--- config.mk ---
export PLATFORM = asap7
export DESIGN_NAME = uart_tx_serializer
export DESIGN_NICKNAME = d
export VERILOG_FILES = /design/src/rtl/uart_tx_serializer.sv
export SDC_FILE = /design/constraint.sdc
export NUM_CORES = 1
export LEC_CHECK = 0
export BUFFER_PORTS_ARGS = -buffer_cell BUFx2_ASAP7_75t_R
export CORE_MARGIN = 2
export CORE_UTILIZATION = 38
export CORNER = BC
export DETAILED_ROUTE_END_ITERATION = 10
export REMOVE_ABC_BUFFERS = 1
export SETUP_SLACK_MARGIN = 15.0
export SYNTH_ARGS = -nofsm -noshare
export SYNTH_HDL_FRONTEND = slang
export SYNTH_SLANG_ARGS = --single-unit
--- constraint.sdc ---
# times in ps, capacitances in fF
create_clock -name reference_clk -period 150 [get_ports reference_clk]
set_clock_uncertainty 5 [all_clocks]
set_input_delay 0 -clock reference_clk [delete_from_list [all_inputs] [get_ports reference_clk]]
set_output_delay 0 -clock reference_clk [all_outputs]
set_load 1 [all_outputs]
--- src/rtl/uart_tx_serializer.sv ---
// uart_tx_serializer: baud-clocked UART frame serializer (start, LSB-first data, optional parity, stop); define UART_TX_HOLD_BUF_EN for a one-entry holding buffer
module uart_tx_serializer #(
  parameter int DATA_WIDTH = 8
) (
  input  logic                  reference_clk,
  input  logic                  reset,
  input  logic [DATA_WIDTH-1:0] tx_data,
  input  logic                  tx_data_valid,
  output logic                  tx_data_ready,
  input  logic                  parity_enable,
  input  logic                  parity_type,
  output logic                  tx_out,
  output logic                  busy
);
  localparam int CW = $clog2(DATA_WIDTH);
  typedef enum logic [2:0] {IDLE, START, DATA, PARITY, STOP} state_t;
  state_t state, state_n;
  logic [DATA_WIDTH-1:0] shift, shift_n, src_data;
  logic [CW-1:0] cnt, cnt_n;
  logic par_en, par_en_n, par_bit, par_bit_n, src_en, src_bit;
  logic tx_out_n, busy_n, ready_n, acc, load;
`ifdef UART_TX_HOLD_BUF_EN
  logic [DATA_WIDTH-1:0] hold_data, hold_data_n;
  logic hold_en, hold_en_n, hold_bit, hold_bit_n, hold_full, hold_full_n, from_hold, wr;
`endif
  always_ff @(posedge reference_clk) begin
    if (reset) begin
      state <= IDLE;
      shift <= '0;
      cnt <= '0;
      par_en <= 1'b0;
      par_bit <= 1'b0;
      tx_out <= 1'b1;
      busy <= 1'b0;
      tx_data_ready <= 1'b1;
`ifdef UART_TX_HOLD_BUF_EN
      hold_data <= '0;
      hold_en <= 1'b0;
      hold_bit <= 1'b0;
      hold_full <= 1'b0;
`endif
    end else begin
      state <= state_n;
      shift <= shift_n;
      cnt <= cnt_n;
      par_en <= par_en_n;
      par_bit <= par_bit_n;
      tx_out <= tx_out_n;
      busy <= busy_n;
      tx_data_ready <= ready_n;
`ifdef UART_TX_HOLD_BUF_EN
      hold_data <= hold_data_n;
      hold_en <= hold_en_n;
      hold_bit <= hold_bit_n;
      hold_full <= hold_full_n;
`endif
    end
  end
  always_comb begin
    acc = tx_data_valid && tx_data_ready;
`ifdef UART_TX_HOLD_BUF_EN
    from_hold = state == STOP && hold_full;
    load = from_hold || (acc && (state == IDLE || state == STOP));
    wr = acc && !(load && !from_hold);
    src_data = from_hold ? hold_data : tx_data;
    src_en = from_hold ? hold_en : parity_enable;
    src_bit = from_hold ? hold_bit : ^tx_data ^ parity_type;
    hold_full_n = wr || (hold_full && !from_hold);
    hold_data_n = wr ? tx_data : hold_data;
    hold_en_n = wr ? parity_enable : hold_en;
    hold_bit_n = wr ? ^tx_data ^ parity_type : hold_bit;
`else
    load = acc;
    src_data = tx_data;
    src_en = parity_enable;
    src_bit = ^tx_data ^ parity_type;
`endif
    state_n = (state == IDLE || state == STOP) ? (load ? START : IDLE)
            : state == START ? DATA
            : state == DATA ? (cnt == CW'(DATA_WIDTH - 1) ? (par_en ? PARITY : STOP) : DATA)
            : STOP;
    cnt_n = (state == DATA && state_n == DATA) ? cnt + CW'(1) : '0;
    shift_n = load ? src_data : state_n == DATA ? shift >> 1 : shift;
    par_en_n = load ? src_en : par_en;
    par_bit_n = load ? src_bit : par_bit;
    tx_out_n = state_n == START ? 1'b0
             : state_n == DATA ? shift[0]
             : state_n == PARITY ? par_bit
             : 1'b1;
    busy_n = state_n != IDLE;
`ifdef UART_TX_HOLD_BUF_EN
    ready_n = !hold_full_n;
`else
    ready_n = state_n == IDLE;
`endif
  end
endmodule
--- asap7_excerpts/config.mk ---
# Some lines of asap7/config.mk
# The design's config.mk overrides what is set with ?=.
export DONT_USE_CELLS          = *x1p*_ASAP7* *xp*_ASAP7*
export DONT_USE_CELLS          += SDF* ICG*
export IO_PLACER_H             ?= M4
export IO_PLACER_V             ?= M5
export MIN_ROUTING_LAYER       ?= M2
export MIN_CLK_ROUTING_LAYER   ?= M4
export MAX_ROUTING_LAYER       ?= M7
--- asap7_excerpts/tech.lef ---
# Some lines of asap7/lef/asap7_tech_1x_201209.lef
LAYER M1
  TYPE ROUTING ;
  DIRECTION VERTICAL ;
  PITCH 0.036 ;
  WIDTH 0.018 ;
END M1
LAYER M2
  TYPE ROUTING ;
  DIRECTION HORIZONTAL ;
  WIDTH 0.018 ;
  PITCH 0.045 0.036 ;
END M2
LAYER M3
  TYPE ROUTING ;
  DIRECTION VERTICAL ;
  PITCH 0.036 ;
  WIDTH 0.018 ;
END M3
LAYER M4
  TYPE ROUTING ;
  DIRECTION HORIZONTAL ;
  PITCH 0.048 ;
  WIDTH 0.024 ;
END M4
LAYER M5
  TYPE ROUTING ;
  DIRECTION VERTICAL ;
  PITCH 0.048 ;
  WIDTH 0.024 ;
END M5
LAYER M6
  TYPE ROUTING ;
  DIRECTION HORIZONTAL ;
  PITCH 0.064 ;
  WIDTH 0.032 ;
END M6
LAYER M7
  TYPE ROUTING ;
  DIRECTION VERTICAL ;
  PITCH 0.064 ;
  WIDTH 0.032 ;
  TYPE ROUTING ;
  DIRECTION VERTICAL ;
END M7
# Some lines of asap7/lef/asap7sc7p5t_28_R_1x_220121a.lef
SITE asap7sc7p5t
  CLASS CORE ;
  SIZE 0.054 BY 0.270 ;
END asap7sc7p5t
--- asap7_excerpts/setRC.tcl ---
# Some lines of asap7/setRC.tcl
# kohm/um and fF/um, for estimates until the routed wires are extracted.
set_layer_rc -layer M2 -resistance 4.62311E-02 -capacitance 1.84542E-01
set_layer_rc -layer M3 -resistance 3.63251E-02 -capacitance 1.53955E-01
set_layer_rc -layer M4 -resistance 2.03083E-02 -capacitance 1.89434E-01
set_layer_rc -layer M5 -resistance 1.93005E-02 -capacitance 1.71593E-01
set_layer_rc -layer M6 -resistance 1.18619E-02 -capacitance 1.76146E-01
set_layer_rc -layer M7 -resistance 1.25311E-02 -capacitance 1.47030E-01
set_wire_rc -signal -resistance 3.23151E-02 -capacitance 1.73323E-01
set_wire_rc -clock -resistance 5.13971E-02 -capacitance 1.44549E-01
--- asap7_excerpts/cells.lib ---
/* Excerpt of the cell library that the flow read, with its values unchanged. Cells: for some kinds
   of gate, the type with the most instances after synthesis of run 1. It also covers part of the
   worst setup path after synthesis of run 1. Delay tables are given for some arcs of that path, cut
   to the rows and columns near its slews and loads. Where several tables fit an arc's edges, the
   slowest sets its delay; tables that set no delay on this path are left out. Further tables are
   examples, with their first few index points only. Units and nominal conditions, the same in each
   file, are given once. Everything else is left out. */
/* asap7/lib/NLDM/asap7sc7p5t_AO_RVT_FF_nldm_211120.lib.gz */
library (asap7sc7p5t_AO_RVT_FF_nldm_211120) {
  delay_model : table_lookup;
  capacitive_load_unit (1,ff);
  leakage_power_unit : "1pW";
  time_unit : "1ps";
  voltage_unit : "1V";
  input_threshold_pct_fall : 50;
  input_threshold_pct_rise : 50;
  nom_temperature : 0;
  nom_voltage : 0.77;
  output_threshold_pct_fall : 50;
  output_threshold_pct_rise : 50;
  slew_lower_threshold_pct_fall : 10;
  slew_lower_threshold_pct_rise : 10;
  slew_upper_threshold_pct_fall : 90;
  slew_upper_threshold_pct_rise : 90;
  operating_conditions (PVT_0P77V_0C) {
    process : 1;
    temperature : 0;
    voltage : 0.77;
  }
  lu_table_template (delay_template_7x7_x1) {
    variable_1 : input_net_transition;
    variable_2 : total_output_net_capacitance;
  }
  power_lut_template (power_template_7x7_x1) {
    variable_1 : input_transition_time;
    variable_2 : total_output_net_capacitance;
  }
  cell (AOI211x1_ASAP7_75t_R) {
    area : 0.17496;
    leakage_power () {
      value : 49.4074;
    }
    pin (Y) {
      direction : output;
      function : "(!A1 * !B * !C) + (!A2 * !B * !C)";
      max_capacitance : 46.08;
      timing () {
        related_pin : "B";
        timing_sense : negative_unate;
        timing_type : combinational;
        when : "(!A1 * A2 * !C)";
        cell_rise (delay_template_7x7_x1) {
          index_1 ("5, 10");
          index_2 ("0.72, 1.44");
          values ( \
            "9.34377, 12.1395", \
            "10.4852, 13.2972" \
          );
        }
      }
      internal_power () {
        related_pin : "C";
        when : "(!A1 * !A2 * !B)";
        rise_power (power_template_7x7_x1) {
          index_1 ("5, 10");
          index_2 ("0.72, 1.44");
          values ( \
            "0.29135, 0.29643", \
            "0.284851, 0.288301" \
          );
        }
      }
    }
    pin (A1) {
      direction : input;
      capacitance : 0.91577;
    }
    pin (A2) {
      direction : input;
      capacitance : 0.997;
    }
    pin (B) {
      direction : input;
      capacitance : 0.975073;
    }
    pin (C) {
      direction : input;
      capacitance : 1.05968;
    }
  }
}
/* asap7/lib/NLDM/asap7sc7p5t_INVBUF_RVT_FF_nldm_220122.lib.gz */
library (asap7sc7p5t_INVBUF_RVT_FF_nldm_211120) {
  cell (INVx1_ASAP7_75t_R) {
    area : 0.04374;
    leakage_power () {
      value : 32.6162;
    }
    pin (Y) {
      direction : output;
      function : "!A";
      max_capacitance : 46.08;
    }
    pin (A) {
      direction : input;
      capacitance : 0.683716;
    }
  }
}
/* asap7/lib/NLDM/asap7sc7p5t_OA_RVT_FF_nldm_211120.lib.gz */
library (asap7sc7p5t_OA_RVT_FF_nldm_211120) {
  lu_table_template (delay_template_7x7_x1) {
    variable_1 : input_net_transition;
    variable_2 : total_output_net_capacitance;
  }
  cell (OA21x2_ASAP7_75t_R) {
    area : 0.10206;
    pin (Y) {
      direction : output;
      function : "(A1 * B) + (A2 * B)";
      max_capacitance : 92.16;
      timing () {
        related_pin : "B";
        timing_sense : positive_unate;
        timing_type : combinational;
        when : "(A1 * !A2)";
        cell_fall (delay_template_7x7_x1) {
          index_1 ("10, 20");
          index_2 ("1.44, 2.88");
          values ( \
            "14.1212, 16.2854", \
            "17.225, 19.4093" \
          );
        }
      }
    }
    pin (A1) {
      direction : input;
      capacitance : 0.618357;
    }
    pin (A2) {
      direction : input;
      capacitance : 0.64849;
    }
    pin (B) {
      direction : input;
      capacitance : 0.636321;
    }
  }
}
/* asap7/lib/NLDM/asap7sc7p5t_SIMPLE_RVT_FF_nldm_211120.lib.gz */
library (asap7sc7p5t_SIMPLE_RVT_FF_nldm_250407) {
  lu_table_template (delay_template_7x7) {
    variable_1 : input_net_transition;
    variable_2 : total_output_net_capacitance;
  }
  cell (AND3x1_ASAP7_75t_R) {
    area : 0.08748;
    cell_leakage_power : 64.4823;
    leakage_power () {
      value : 64.4823;
    }
    pin (Y) {
      direction : output;
      function : "(A * B * C)";
      max_capacitance : 46.08;
    }
    pin (A) {
      direction : input;
      capacitance : 0.653322;
    }
    pin (B) {
      direction : input;
      capacitance : 0.612447;
    }
    pin (C) {
      direction : input;
      capacitance : 0.645417;
    }
  }
  cell (AND4x2_ASAP7_75t_R) {
    area : 0.11664;
    pin (Y) {
      direction : output;
      function : "(A * B * C * D)";
      max_capacitance : 92.16;
      timing () {
        related_pin : "D";
        timing_sense : positive_unate;
        timing_type : combinational;
        cell_fall (delay_template_7x7) {
          index_1 ("10, 20");
          index_2 ("2.88, 5.76");
          values ( \
            "17.5674, 21.327", \
            "20.855, 24.6232" \
          );
        }
      }
    }
    pin (A) {
      direction : input;
      capacitance : 0.656848;
    }
    pin (B) {
      direction : input;
      capacitance : 0.613642;
    }
    pin (C) {
      direction : input;
      capacitance : 0.611367;
    }
    pin (D) {
      direction : input;
      capacitance : 0.629098;
    }
  }
  cell (OR3x2_ASAP7_75t_R) {
    area : 0.10206;
    pin (Y) {
      direction : output;
      function : "(A) + (B) + (C)";
      max_capacitance : 92.16;
      timing () {
        related_pin : "A";
        timing_sense : positive_unate;
        timing_type : combinational;
        cell_fall (delay_template_7x7) {
          index_1 ("10, 20, 40");
          index_2 ("2.88, 5.76");
          values ( \
            "26.8677, 31.597", \
            "29.7121, 34.4338", \
            "35.246, 39.9826" \
          );
        }
      }
      timing () {
        related_pin : "B";
        timing_sense : positive_unate;
        timing_type : combinational;
        cell_fall (delay_template_7x7) {
          index_1 ("5, 10, 20, 40");
          index_2 ("2.88, 5.76");
          values ( \
            "26.8267, 31.5432", \
            "27.8852, 32.607", \
            "30.1221, 34.8466", \
            "34.3458, 39.1263" \
          );
        }
      }
    }
    pin (A) {
      direction : input;
      capacitance : 0.654571;
    }
    pin (B) {
      direction : input;
      capacitance : 0.613134;
    }
    pin (C) {
      direction : input;
      capacitance : 0.643408;
    }
  }
}
/* asap7/lib/NLDM/asap7sc7p5t_SEQ_RVT_FF_nldm_220123.lib */
library (asap7sc7p5t_SEQ_RVT_FF_nldm_220123) {
  lu_table_template (delay_template_7x7) {
    variable_1 : input_net_transition;
    variable_2 : total_output_net_capacitance;
  }
  power_lut_template (passive_power_template_7x1) {
    variable_1 : input_transition_time;
  }
  cell (DFFHQNx1_ASAP7_75t_R) {
    area : 0.2916;
    leakage_power () {
      value : 150.698;
    }
    pin (QN) {
      direction : output;
      function : "IQN";
      max_capacitance : 46.08;
      timing () {
        related_pin : "CLK";
        timing_sense : non_unate;
        timing_type : rising_edge;
        cell_fall (delay_template_7x7) {
          index_1 ("5, 10");
          index_2 ("2.88, 5.76");
          values ( \
            "41.5655, 50.4255", \
            "43.095, 51.954" \
          );
        }
      }
    }
    pin (CLK) {
      direction : input;
      capacitance : 0.52201;
      internal_power () {
        when : "(!D * !QN)";
        fall_power (passive_power_template_7x1) {
          index_1 ("5, 10, 20");
          values ( \
            "0.729938, 0.724046, 0.718802" \
          );
        }
      }
    }
    pin (D) {
      direction : input;
      capacitance : 0.62135;
    }
    ff (IQN,IQNN) {
      clocked_on : "CLK";
      next_state : "!D";
    }
  }
}
---- Yosys cells after proc, flatten, opt, wreduce, memory -nomap -nowiden ----
Index checks and enable logic that the tools add are counted.
word-level totals
  logic and storage cells ................. 38
  flip-flop bits (word level) ............. 19
  input bits .............................. 13
cells by class
  bitwise logic cells ..................... 2
  reductions and logical operators ........ 9
  add/subtract/negate cells ............... 1
  multiplexer cells ....................... 11
  eq/ne operators ......................... 7
operators by type and width
  kind                   count
  $mux W8                2
  $mux W3                5
  $eq A3 B2 Y1 const B   3
  $reduce_xor A8 Y1      1
  $eq A3 B1 Y1 const B   2
  $eq A3 B3 Y1 const B   2
  $logic_not A3 Y1       2
  $mux W1                4
  $add A3 B1 Y3 const B  1
  $reduce_bool A3 Y1     1
  $logic_and A1 B1 Y1    2
  $reduce_bool A2 Y1     1
  $reduce_or A2 Y1       1
  $logic_or A1 B1 Y1     1
  $not A1 Y1             1
  $xor A1 B1 Y1          1

---- Depth between registers and ports, before layout ----
Gate-level depths: netlist of run 1.
  depth in word-level cells ............... 9
  depth in mapped cells ................... 6

---- Worst setup path after synthesis of run 1 ----
No wires, ideal clock.
  path kind ............................... register -> register
  start point ............................. reg cnt[0]
  end point ............................... reg shift[0]
  required time ........................... 131.5 ps
  setup slack ............................. -20.8 ps
  arrival ................................. 152.3 ps
  path buffers ............................ 0
  cell stages (with the launch flop) ...... 6
  setup time .............................. 13.5 ps
  cells stage by stage .................... DFFHQNx1 OR3x2 AND4x2 OR3x2 OA21x2 AOI211x1
on the way
  longest elaborated chain between the ends .. 7
ends and longest elaborated chain
  what                                 line  text
  start: declaration                   19    logic [CW-1:0] cnt, cnt_n;
  start signal: assignment             45    cnt <= cnt_n;
  $eq A3 B3 Y1                         80    : state == DATA ? (cnt == CW'(DATA_WIDTH - 1) ? (par_en ? PARITY : STOP) : DATA)
  $mux W3 (2 in a row)                 80
  $mux W3                              79    : state == START ? DATA
  $mux W3                              78    state_n = (state == IDLE || state == STOP) ? (load ? START : IDLE)
  $eq A3 B2 Y1                         83    shift_n = load ? src_data : state_n == DATA ? shift >> 1 : shift;
  $reduce_bool A2 Y1 (no source line)  n/a
  end signal: assignment               44    shift <= shift_n;
  end: declaration                     18    logic [DATA_WIDTH-1:0] shift, shift_n, src_data;
Every way passes these cells.
A chain may end at the register's enable or synchronous reset.

---- Final worst setup path of run 1 ----
  start point ............................. reg cnt[2]
  end point ............................... reg shift[1]
Same word-level chain as after synthesis.

---- Use of the excerpt's cells after synthesis of run 1 ----
instances and area
  cell type         count  area (um2)
  DFFHQNx1          19     5.540
  AND3x1            10     0.875
  INVx1             8      0.350
  AOI211x1          7      1.225
  OA21x2            7      0.714
  OR3x2             2      0.204
  AND4x2            1      0.117
  other types (18)  46     4.943
  all cells         100    13.968

---- Cell delays on the worst setup path before layout of run 1 ----
No wires, ideal clock.
start of the path
  path kind ............................... register -> register
  clock arrival at the launching flip-flop .. 0.0 ps
arcs
  cell type  pins       edges         input slew (ps)  output load (fF)  cell delay (ps)  output arrival (ps)
  DFFHQNx1   CLK -> QN  rise -> fall  0.0              3.43              41.7             41.7
  OR3x2      A -> Y     fall -> fall  27.3             2.91              31.8             73.5
  AND4x2     D -> Y     fall -> fall  14.2             3.96              20.4             93.9
  OR3x2      B -> Y     fall -> fall  13.0             5.29              32.5             126.4
  OA21x2     B -> Y     fall -> fall  19.9             0.98              16.5             142.8
  AOI211x1   B -> Y     fall -> rise  7.0              0.62              9.4              152.3
end of the path
  arrival ................................. 152.3 ps
  required time ........................... 131.5 ps
  setup slack ............................. -20.8 ps

==> impl.org, run 1 <==
** STA
- Setup repair after global routing could not meet its margin everywhere.
- Post-route clock period utilization :: 1.04
- Maximum clock frequency :: 6400 MHz
- Minimum clock period after layout :: 156 ps
- The total count of max-transition violations in the final report is 0.
- Measured against its own limit, the worst slew margin works out to 0.904.
- Worst Tran Pin Value :: 30.6 ps
- Hold Slack :: 1.09 ps
- Setup violations remaining at the end of the flow were counted as 8.
- Setup slack on the critical path of the routed design comes to -6.29 ps.
- Final number of hold-violating endpoints :: 0

** Run status
- The flow ran to the end, but the final reports show violations.
- Failing checks :: setup timing

** Hold path
- The worst hold path belongs to the class in2reg.
- Along the worst hold path, the cell count comes to 4.

** CTS
- Counting every sink on the clock net gives 19.
- After clock tree synthesis, the clock-pin slew on the worst setup and hold paths is 23 ps.
- TritonCTS buffer count :: 3
- CTS built an H-tree with a depth of 1.
- TritonCTS built the clock tree.
- The clock passes through at most 2 buffers.
- Clock tree root buffer cell :: BUFx2_ASAP7_75t_R
- Clock insertion delay at the later pin of the skew report :: 33 ps

** Logic synthesis
- Synthesis handed over a netlist of 100 instances.
- Combined area of all synthesized cells :: 14.0 sq um
- For this run, the number of Yosys warnings is 1.
- For this run, the register share of the synthesized area comes to 0.397.
- Synthesis inferred 19 register bits.
- A synthesized cell averages 0.140 sq um.
- The synthesized netlist contains 25 unique library cells.

** Pwr
- Leak Pwr :: 12.2 nW
- Power comes to 0.506 mW.
- Pwr/cell area :: 26600 nW/um^2
- VDD sags by at most 5.74 mV.

** Finish
- In the layout the commonest cells are BUFx2_ASAP7_75t_R, DFFHQNx1_ASAP7_75t_R, AND3x1_ASAP7_75t_R, BUFx3_ASAP7_75t_R, INVx1_ASAP7_75t_R.
- Relative to the synthesized area, the layout overhead comes to 36.3%.
- The number of antenna diodes in the final layout is 0.
- After filler insertion, the fill cell instance count of the layout stands at 178.
- Most common cell after layout, fill and taps aside :: BUFx2_ASAP7_75t_R
- Final nets :: 161
- In the final layout, the share of cells above drive strength 1 is 0.531.

** Global route
- Number of global-route vias before repair :: 998
- Across every metal layer, demand over resource in global routing totals 0.0335.
- Entering global routing, the biggest net connects 24 pins.
- The first global-routing pass estimated 432 um of wire.
- Total grt overflow :: 0

** Worst setup path
- Data required time at the worst endpoint :: 167 ps
- Critical path launch point type :: register
- At the worst endpoint, the arrival time is 173 ps.
- In this run the worst path has a maximum fanout of 5.
- Critical path start-end classification :: reg2reg
- Depth of the worst register-to-register path :: 5
- Type of element capturing the critical path :: register

** Floorplan
- Die Width :: 10.1 um
- Area of the die :: 101 sq um
- In this run the count of I/O pins placed on the die edge is 16.
- The die is 10.1 um tall.
- Row generation in the floorplan step produced 21 rows.
- After floorplanning, the core was sized to cover 34.0 sq um.
- Starting density of the core :: 0.411

** Detailed routing
- Wire length the detailed router placed on M2 :: 100 um
- After detailed routing, the number of vias per cell comes to 5.26.
- Average wire length per cell after detail routing :: 1.39 um
- The first TritonRoute pass finished after 4 iterations.
- First-iteration detailed-routing DRC count :: 33
- After detailed routing, the number of remaining DRC violations is 0.
- Signal routing reaches up to M5.
- Antenna-violating nets left :: 0
- The routed design uses 19 um of M4 wire.
- Post-detailed-routing wire length :: 263 um
- Total vias in the final route :: 994
- M3 Routed Length :: 126 um

** Run
- Max-cap violations in this run came to 0.

** Place
- Number of buffers added on ports :: 15
- Routability-driven placement finished with a final weighted congestion of 0.487.
- DP HPWL :: 192 um
## Yosys cell counts
library cell / number / area share
AO221x1_ASAP7_75t_R: 1 / 0.010
BUFx2_ASAP7_75t_R: 3 / 0.016
AND3x2_ASAP7_75t_R: 1 / 0.0073
OR3x2_ASAP7_75t_R: 2 / 0.015
AND4x2_ASAP7_75t_R: 1 / 0.0084
AND5x1_ASAP7_75t_R: 1 / 0.0084
OA21x2_ASAP7_75t_R: 7 / 0.051
OAI21x1_ASAP7_75t_R: 1 / 0.0084
NAND2x1_ASAP7_75t_R: 5 / 0.031
OA211x2_ASAP7_75t_R: 2 / 0.017
AOI21x1_ASAP7_75t_R: 1 / 0.0084
XNOR2x2_ASAP7_75t_R: 4 / 0.046
XOR2x2_ASAP7_75t_R: 3 / 0.034
AOI211x1_ASAP7_75t_R: 7 / 0.088
DFFHQNx1_ASAP7_75t_R: 19 / 0.40
OR4x1_ASAP7_75t_R: 1 / 0.0073
AND2x2_ASAP7_75t_R: 6 / 0.038
NOR2x2_ASAP7_75t_R: 1 / 0.010
AO21x1_ASAP7_75t_R: 5 / 0.031
INVx2_ASAP7_75t_R: 1 / 0.0042
AND3x1_ASAP7_75t_R: 10 / 0.063
INVx1_ASAP7_75t_R: 8 / 0.025
XNOR2x1_ASAP7_75t_R: 2 / 0.025
AND4x1_ASAP7_75t_R: 1 / 0.0073
NOR2x1_ASAP7_75t_R: 7 / 0.044
## power by group
part / switching (mW) / internal (mW) / leakage [nW]
clock: 0.0579 / 0.0357 / 0.174
sequential: 0.0123 / 0.222 / 3.03
combinational: 0.0762 / 0.101 / 9.03
## per-layer routing
| metal | GRT usage | up-vias |
|---|---|---|
| M4 | 0.0137 | 12 |
| M1 | - | 434 |
| M6 | 0 | 0 |
| M3 | 0.0649 | 30 |
| M5 | 0.0207 | 0 |
| M7 | 0 | - |
| M2 | 0.0653 | 518 |
## kinds of logic after synthesis
kind of cell,after synthesis,synth area share
buffers and inverters,12,0.0449
XOR/XNOR,9,0.105
flip-flops,19,0.397
AND/OR/NAND/NOR,36,0.239
AO/OA/AOI/OAI,24,0.214
## what timing repair did
action                                 CTS  global route
setup buffers                            0             3
endpoints found under the hold margin   12             0
gates resized for setup                  0             2
setup endpoints to repair               12            15
hold buffers                            18             0
pin swaps                                4             3
## critical path: stages, from the launching register on
cell,delay [ps]
DFFHQNx1_ASAP7_75t_R,41
OR3x2_ASAP7_75t_R,27
AND4x2_ASAP7_75t_R,18
OR3x2_ASAP7_75t_R,27
BUFx6f_ASAP7_75t_R,15
AOI211x1_ASAP7_75t_R,11
## cell type report
| type | instances | area (sq um) | area share |
|---|---|---|---|
| tap | 42 | 1.22 | 0.0643 |
| clock buffer | 4 | 0.292 | 0.0153 |
| multi-input combinational | 69 | 7.86 | 0.413 |
| sequential | 19 | 5.54 | 0.291 |
| inverter | 9 | 0.408 | 0.0214 |
| timing repair buffer | 46 | 3.72 | 0.195 |
## state kept, by name, indices dropped and copies added, names as in the netlist
signal         cells
par_bit            1
tx_data_ready      1
tx_out             1
cnt                3
busy               1
shift              8
par_en             1
state              3
## worst paths after layout
check	from	endpoint	slack (ps)
worst min register to register	shift[0]	shift[0]	36
worst min-delay path	tx_data_valid	state[0]	1
worst max register to register	cnt[2]	shift[1]	-6
worst max-delay path	cnt[2]	shift[1]	-6
## through the flow
step | instances | worst slack [ps] | util | setup TNS [ps] | cell area, sq um
2_1_floorplan | 97 | -21.6 | - | -162 | 13.7
3_3_place_gp | 164 | -3.92 | 0.502 | -20.9 | 17.1
3_5_place_dp | 164 | -5.43 | 0.502 | -27.6 | 17.1
4_1_cts | 186 | -5.71 | 0.549 | -35.2 | 18.7
5_1_grt | 189 | -10.9 | 0.560 | -74.7 | 19.0
6_report | 189 | -6.29 | 0.560 | -34.4 | 19.0
(Power assumes the default switching activity.)
==> inputs of run 2 (changes only) <==
CORE_UTILIZATION = 45   (was 38)
PLACE_DENSITY = 0.69   (was unset)
clock period = 140 ps   (was 150 ps; I/O delays follow)
==> run 2 against run 1 <==
  * The run still ends with setup timing unresolved
  * Highest routed layer unchanged
  * Fmax down 0.59%
  * Global-route usage up 0.29 points
  * Sequential share of layout area down 0.70 points
  * Largest power group unchanged
  * Worst setup slack worse by 11 ps
  * Flip-flop and latch count unchanged
  * Clock power up 53%
  * Cell area up 2.4%
==> impl.org, run 2 (synthesized netlist as in run 1, its figures left out) <==
** Worst setup path
- Type of element capturing the critical path :: register
- Worst path buffer plus inverter count :: 1 (unchanged)
- STA classifies the critical path startpoint as a register.
- Crit path cell chain :: OR3x2 > AND4x2 > OR3x2 > BUFx6f > AOI211x1
- The critical path is of the reg2reg type.
- CP Max Fanout :: 5 (unchanged)
- Cell with the most instances on the worst path :: OR3x2_ASAP7_75t_R
- The critical path data arrival time was 174 ps (about the same).
- In this design, the largest share of critical-path delay is due to simple AND/OR/NAND/NOR gates.
- The largest stage delay on the critical path came to 41 ps (about the same).
- Slowest stage cell on the critical path :: DFFHQNx1_ASAP7_75t_R
- The endpoint required time on the critical path is 157 ps (-10 ps).

** Floorplan
- The core area came to 29.7 sq um (-12%).
- The die outline area is 91.6 sq um (-9.5%).
- I/O pin count :: 16 (unchanged)
- Placement row count :: 20 (-4.8%)
- The die boundary height was 9.57 um (-4.9%).
- The die outline width was 9.57 um (-4.9%).
- Starting density of the core :: 0.470 (+0.0586)

** Finish
- Leaving out fill and tap cells, the most frequent cells in the layout are BUFx2_ASAP7_75t_R, DFFHQNx1_ASAP7_75t_R, BUFx3_ASAP7_75t_R, AND3x1_ASAP7_75t_R, INVx1_ASAP7_75t_R.
- Final cell count without fillers :: 189 (unchanged)
- Ranked by flip-flop count, first place goes to shift.
- Final nets :: 163 (+1.2%)
- Leading registers by flop count :: shift: 8 flops, cnt: 3 flops, state: 3 flops
- Relative to the synthesized area, the layout overhead comes to 39.7%.
- The library cell used most frequently in the layout, excluding fill and tap cells, is BUFx2_ASAP7_75t_R.
- The count of antenna diodes in the layout was 0 (unchanged).
- The flip-flop count of the largest register after layout was 8 (unchanged).
- Fraction of layout cells with a size suffix above 1 :: 0.550 (+0.0197)

** Pwr
- Power consumption :: 0.593 mW (+17%)
- Leak Pwr :: 12.8 nW (+4.6%)
- Pwr/cell area :: 30400 nW/um^2 (+14%)
- Worst vdd ir :: 16.5 mV (+190%)

** STA
- Final number of hold-violating endpoints :: 0 (unchanged)
- Worst Tran Pin Value :: 29.2 ps (-1.39 ps)
- Final setup vio count :: 11 (+3)
- The fmax is 6360 MHz (-0.59%).
- Setup repair after global routing could not meet its margin everywhere.
- Minimum clock period after layout :: 157 ps (+0.925 ps)
- The worst path setup slack after routing came to -17.2 ps (-10.9 ps).
- The relative max-transition margin is 0.909 (+0.00434).
- The share of the clock period used by the worst path after layout came to 1.12 (+0.0810).
- The total count of max-transition violations in the final report was 0 (unchanged).

** Global route
- Total grt overflow :: 0 (unchanged)
- The pin count of the biggest net entering global routing is 14 (-42%).
- Number of global-route vias before repair :: 1038 (+4.0%)
- Wire length of the first global-routing pass :: 432 um (unchanged)
- Aggregate global-route resource usage :: 0.0365 (+0.00293)

** CTS
- TritonCTS clock tree :: done
- The maximum buffer depth of the clock tree was 2 (unchanged).
- The TritonCTS sink count came to 19 (unchanged).
- The total number of H-tree levels came to 1 (unchanged).
- The number of buffers created by CTS was 3 (unchanged).
- Clock insertion delay at the later pin of the skew report :: 34 ps (about the same)
- The cell sitting at the root of the clock tree is a BUFx2_ASAP7_75t_R.
- The clock transition at the registers of the reported paths came to 26 ps (+3 ps).

** Place
- Number of buffers added on ports :: 15 (unchanged)
- Final Wtd Congestion :: 0.517 (+6.2%)
- The number of cells after detailed placement came to 165 (+0.61%).
- DP HPWL :: 192 um (+0.31%)

** Detailed routing
- First-iteration detailed-routing DRC count :: 24 (-27%)
- The count of nets left with antenna violations after detail routing was 0 (unchanged).
- M3 Routed Length :: 119 um (-5.6%)
- The detailed-route DRC error count came to 0 (unchanged).
- Wire length the detailed router placed on M2 :: 91 um (-9.0%)
- The average wire length per cell after detail routing was 1.30 um (-6.8%).
- Routed via count divided by cell count :: 5.23 (-0.50%)
- The M4 wirelength from detailed routing came to 23 um (+21%).
- Drt pass-1 iters :: 3 (-1)
- After detailed routing, no signal wire sits above M5.
- The final wirelength came to 245 um (-6.8%).
- Total vias in the final route :: 989 (-0.50%)

** Run status
- Outcome :: finished with violations
- The final reports fail on setup timing.

** Hold path
- Class of the tightest hold or removal check :: in2reg

** Run
- Max-Cap Viols :: 0 (unchanged)
-- run 2: cell types whose count changed in the layout (fill, tap and decap cells not counted), sizes merged --
cell | previous run | this run
BUF | 50 | 52
-- run 2: per-layer routing --
layer  track usage  up-vias
M6               0        0
M7               0        -
M2          0.0739      504
M4          0.0150       10
M3          0.0703       37
M1               -      438
M5          0.0193        0
-- run 2: per-stage QoR --
step	setup WS, ps	util	instance area, sq um	hold WS, ps	setup TNS (ps)
finish	-17.2	0.656	19.5	2.06	-140
global route	-22.8	0.656	19.5	1.43	-204
CTS	-18.2	0.647	19.2	0.303	-127
detailed placement	-26.2	0.582	17.3	13.5	-258
global placement	-23.8	0.582	17.3	13.4	-227
floorplan	-31.6	-	13.7	-10.3	-285
-- run 2: cell type report --
| type | instances | area (sq um) |
|---|---|---|
| inverters | 9 | 0.408 |
| multi-input cells | 69 | 7.92 |
| repair buffers | 48 | 4.02 |
| well taps | 40 | 1.17 |
| clock buffers | 4 | 0.452 |
| fillers | 133 | 10.2 |
| flip-flops and latches | 19 | 5.54 |
-- run 2: worst paths after layout --
kind | start | to | slack (ps) | cells after the start
setup / recovery | cnt[2] | shift[4] | -17 | 5
hold / removal | tx_data[0] | shift[0] | 2 | 5
setup reg to reg | cnt[2] | shift[4] | -17 | 5
hold reg to reg | shift[0] | shift[0] | 37 | 1
-- run 2: repair_timing --
action	4_1_cts	5_1_grt
hold endpoints to repair	13	2
setup buffers	2	1
pin swaps	7	2
gates resized for setup	3	3
setup endpoints to repair	17	17
hold buffers	16	1
-- run 2: where the power goes --
group	switching (mW)	internal, mW
Sequential	0.0135	0.238
Combinational	0.0830	0.115
Clock	0.0660	0.0772
-- run 2: tightest hold or removal path: stages --
cell,delay [ps]
BUFx2_ASAP7_75t_R,10
BUFx2_ASAP7_75t_R,15
NOR2x1_ASAP7_75t_R,7
OA21x2_ASAP7_75t_R,15
AOI211x1_ASAP7_75t_R,7
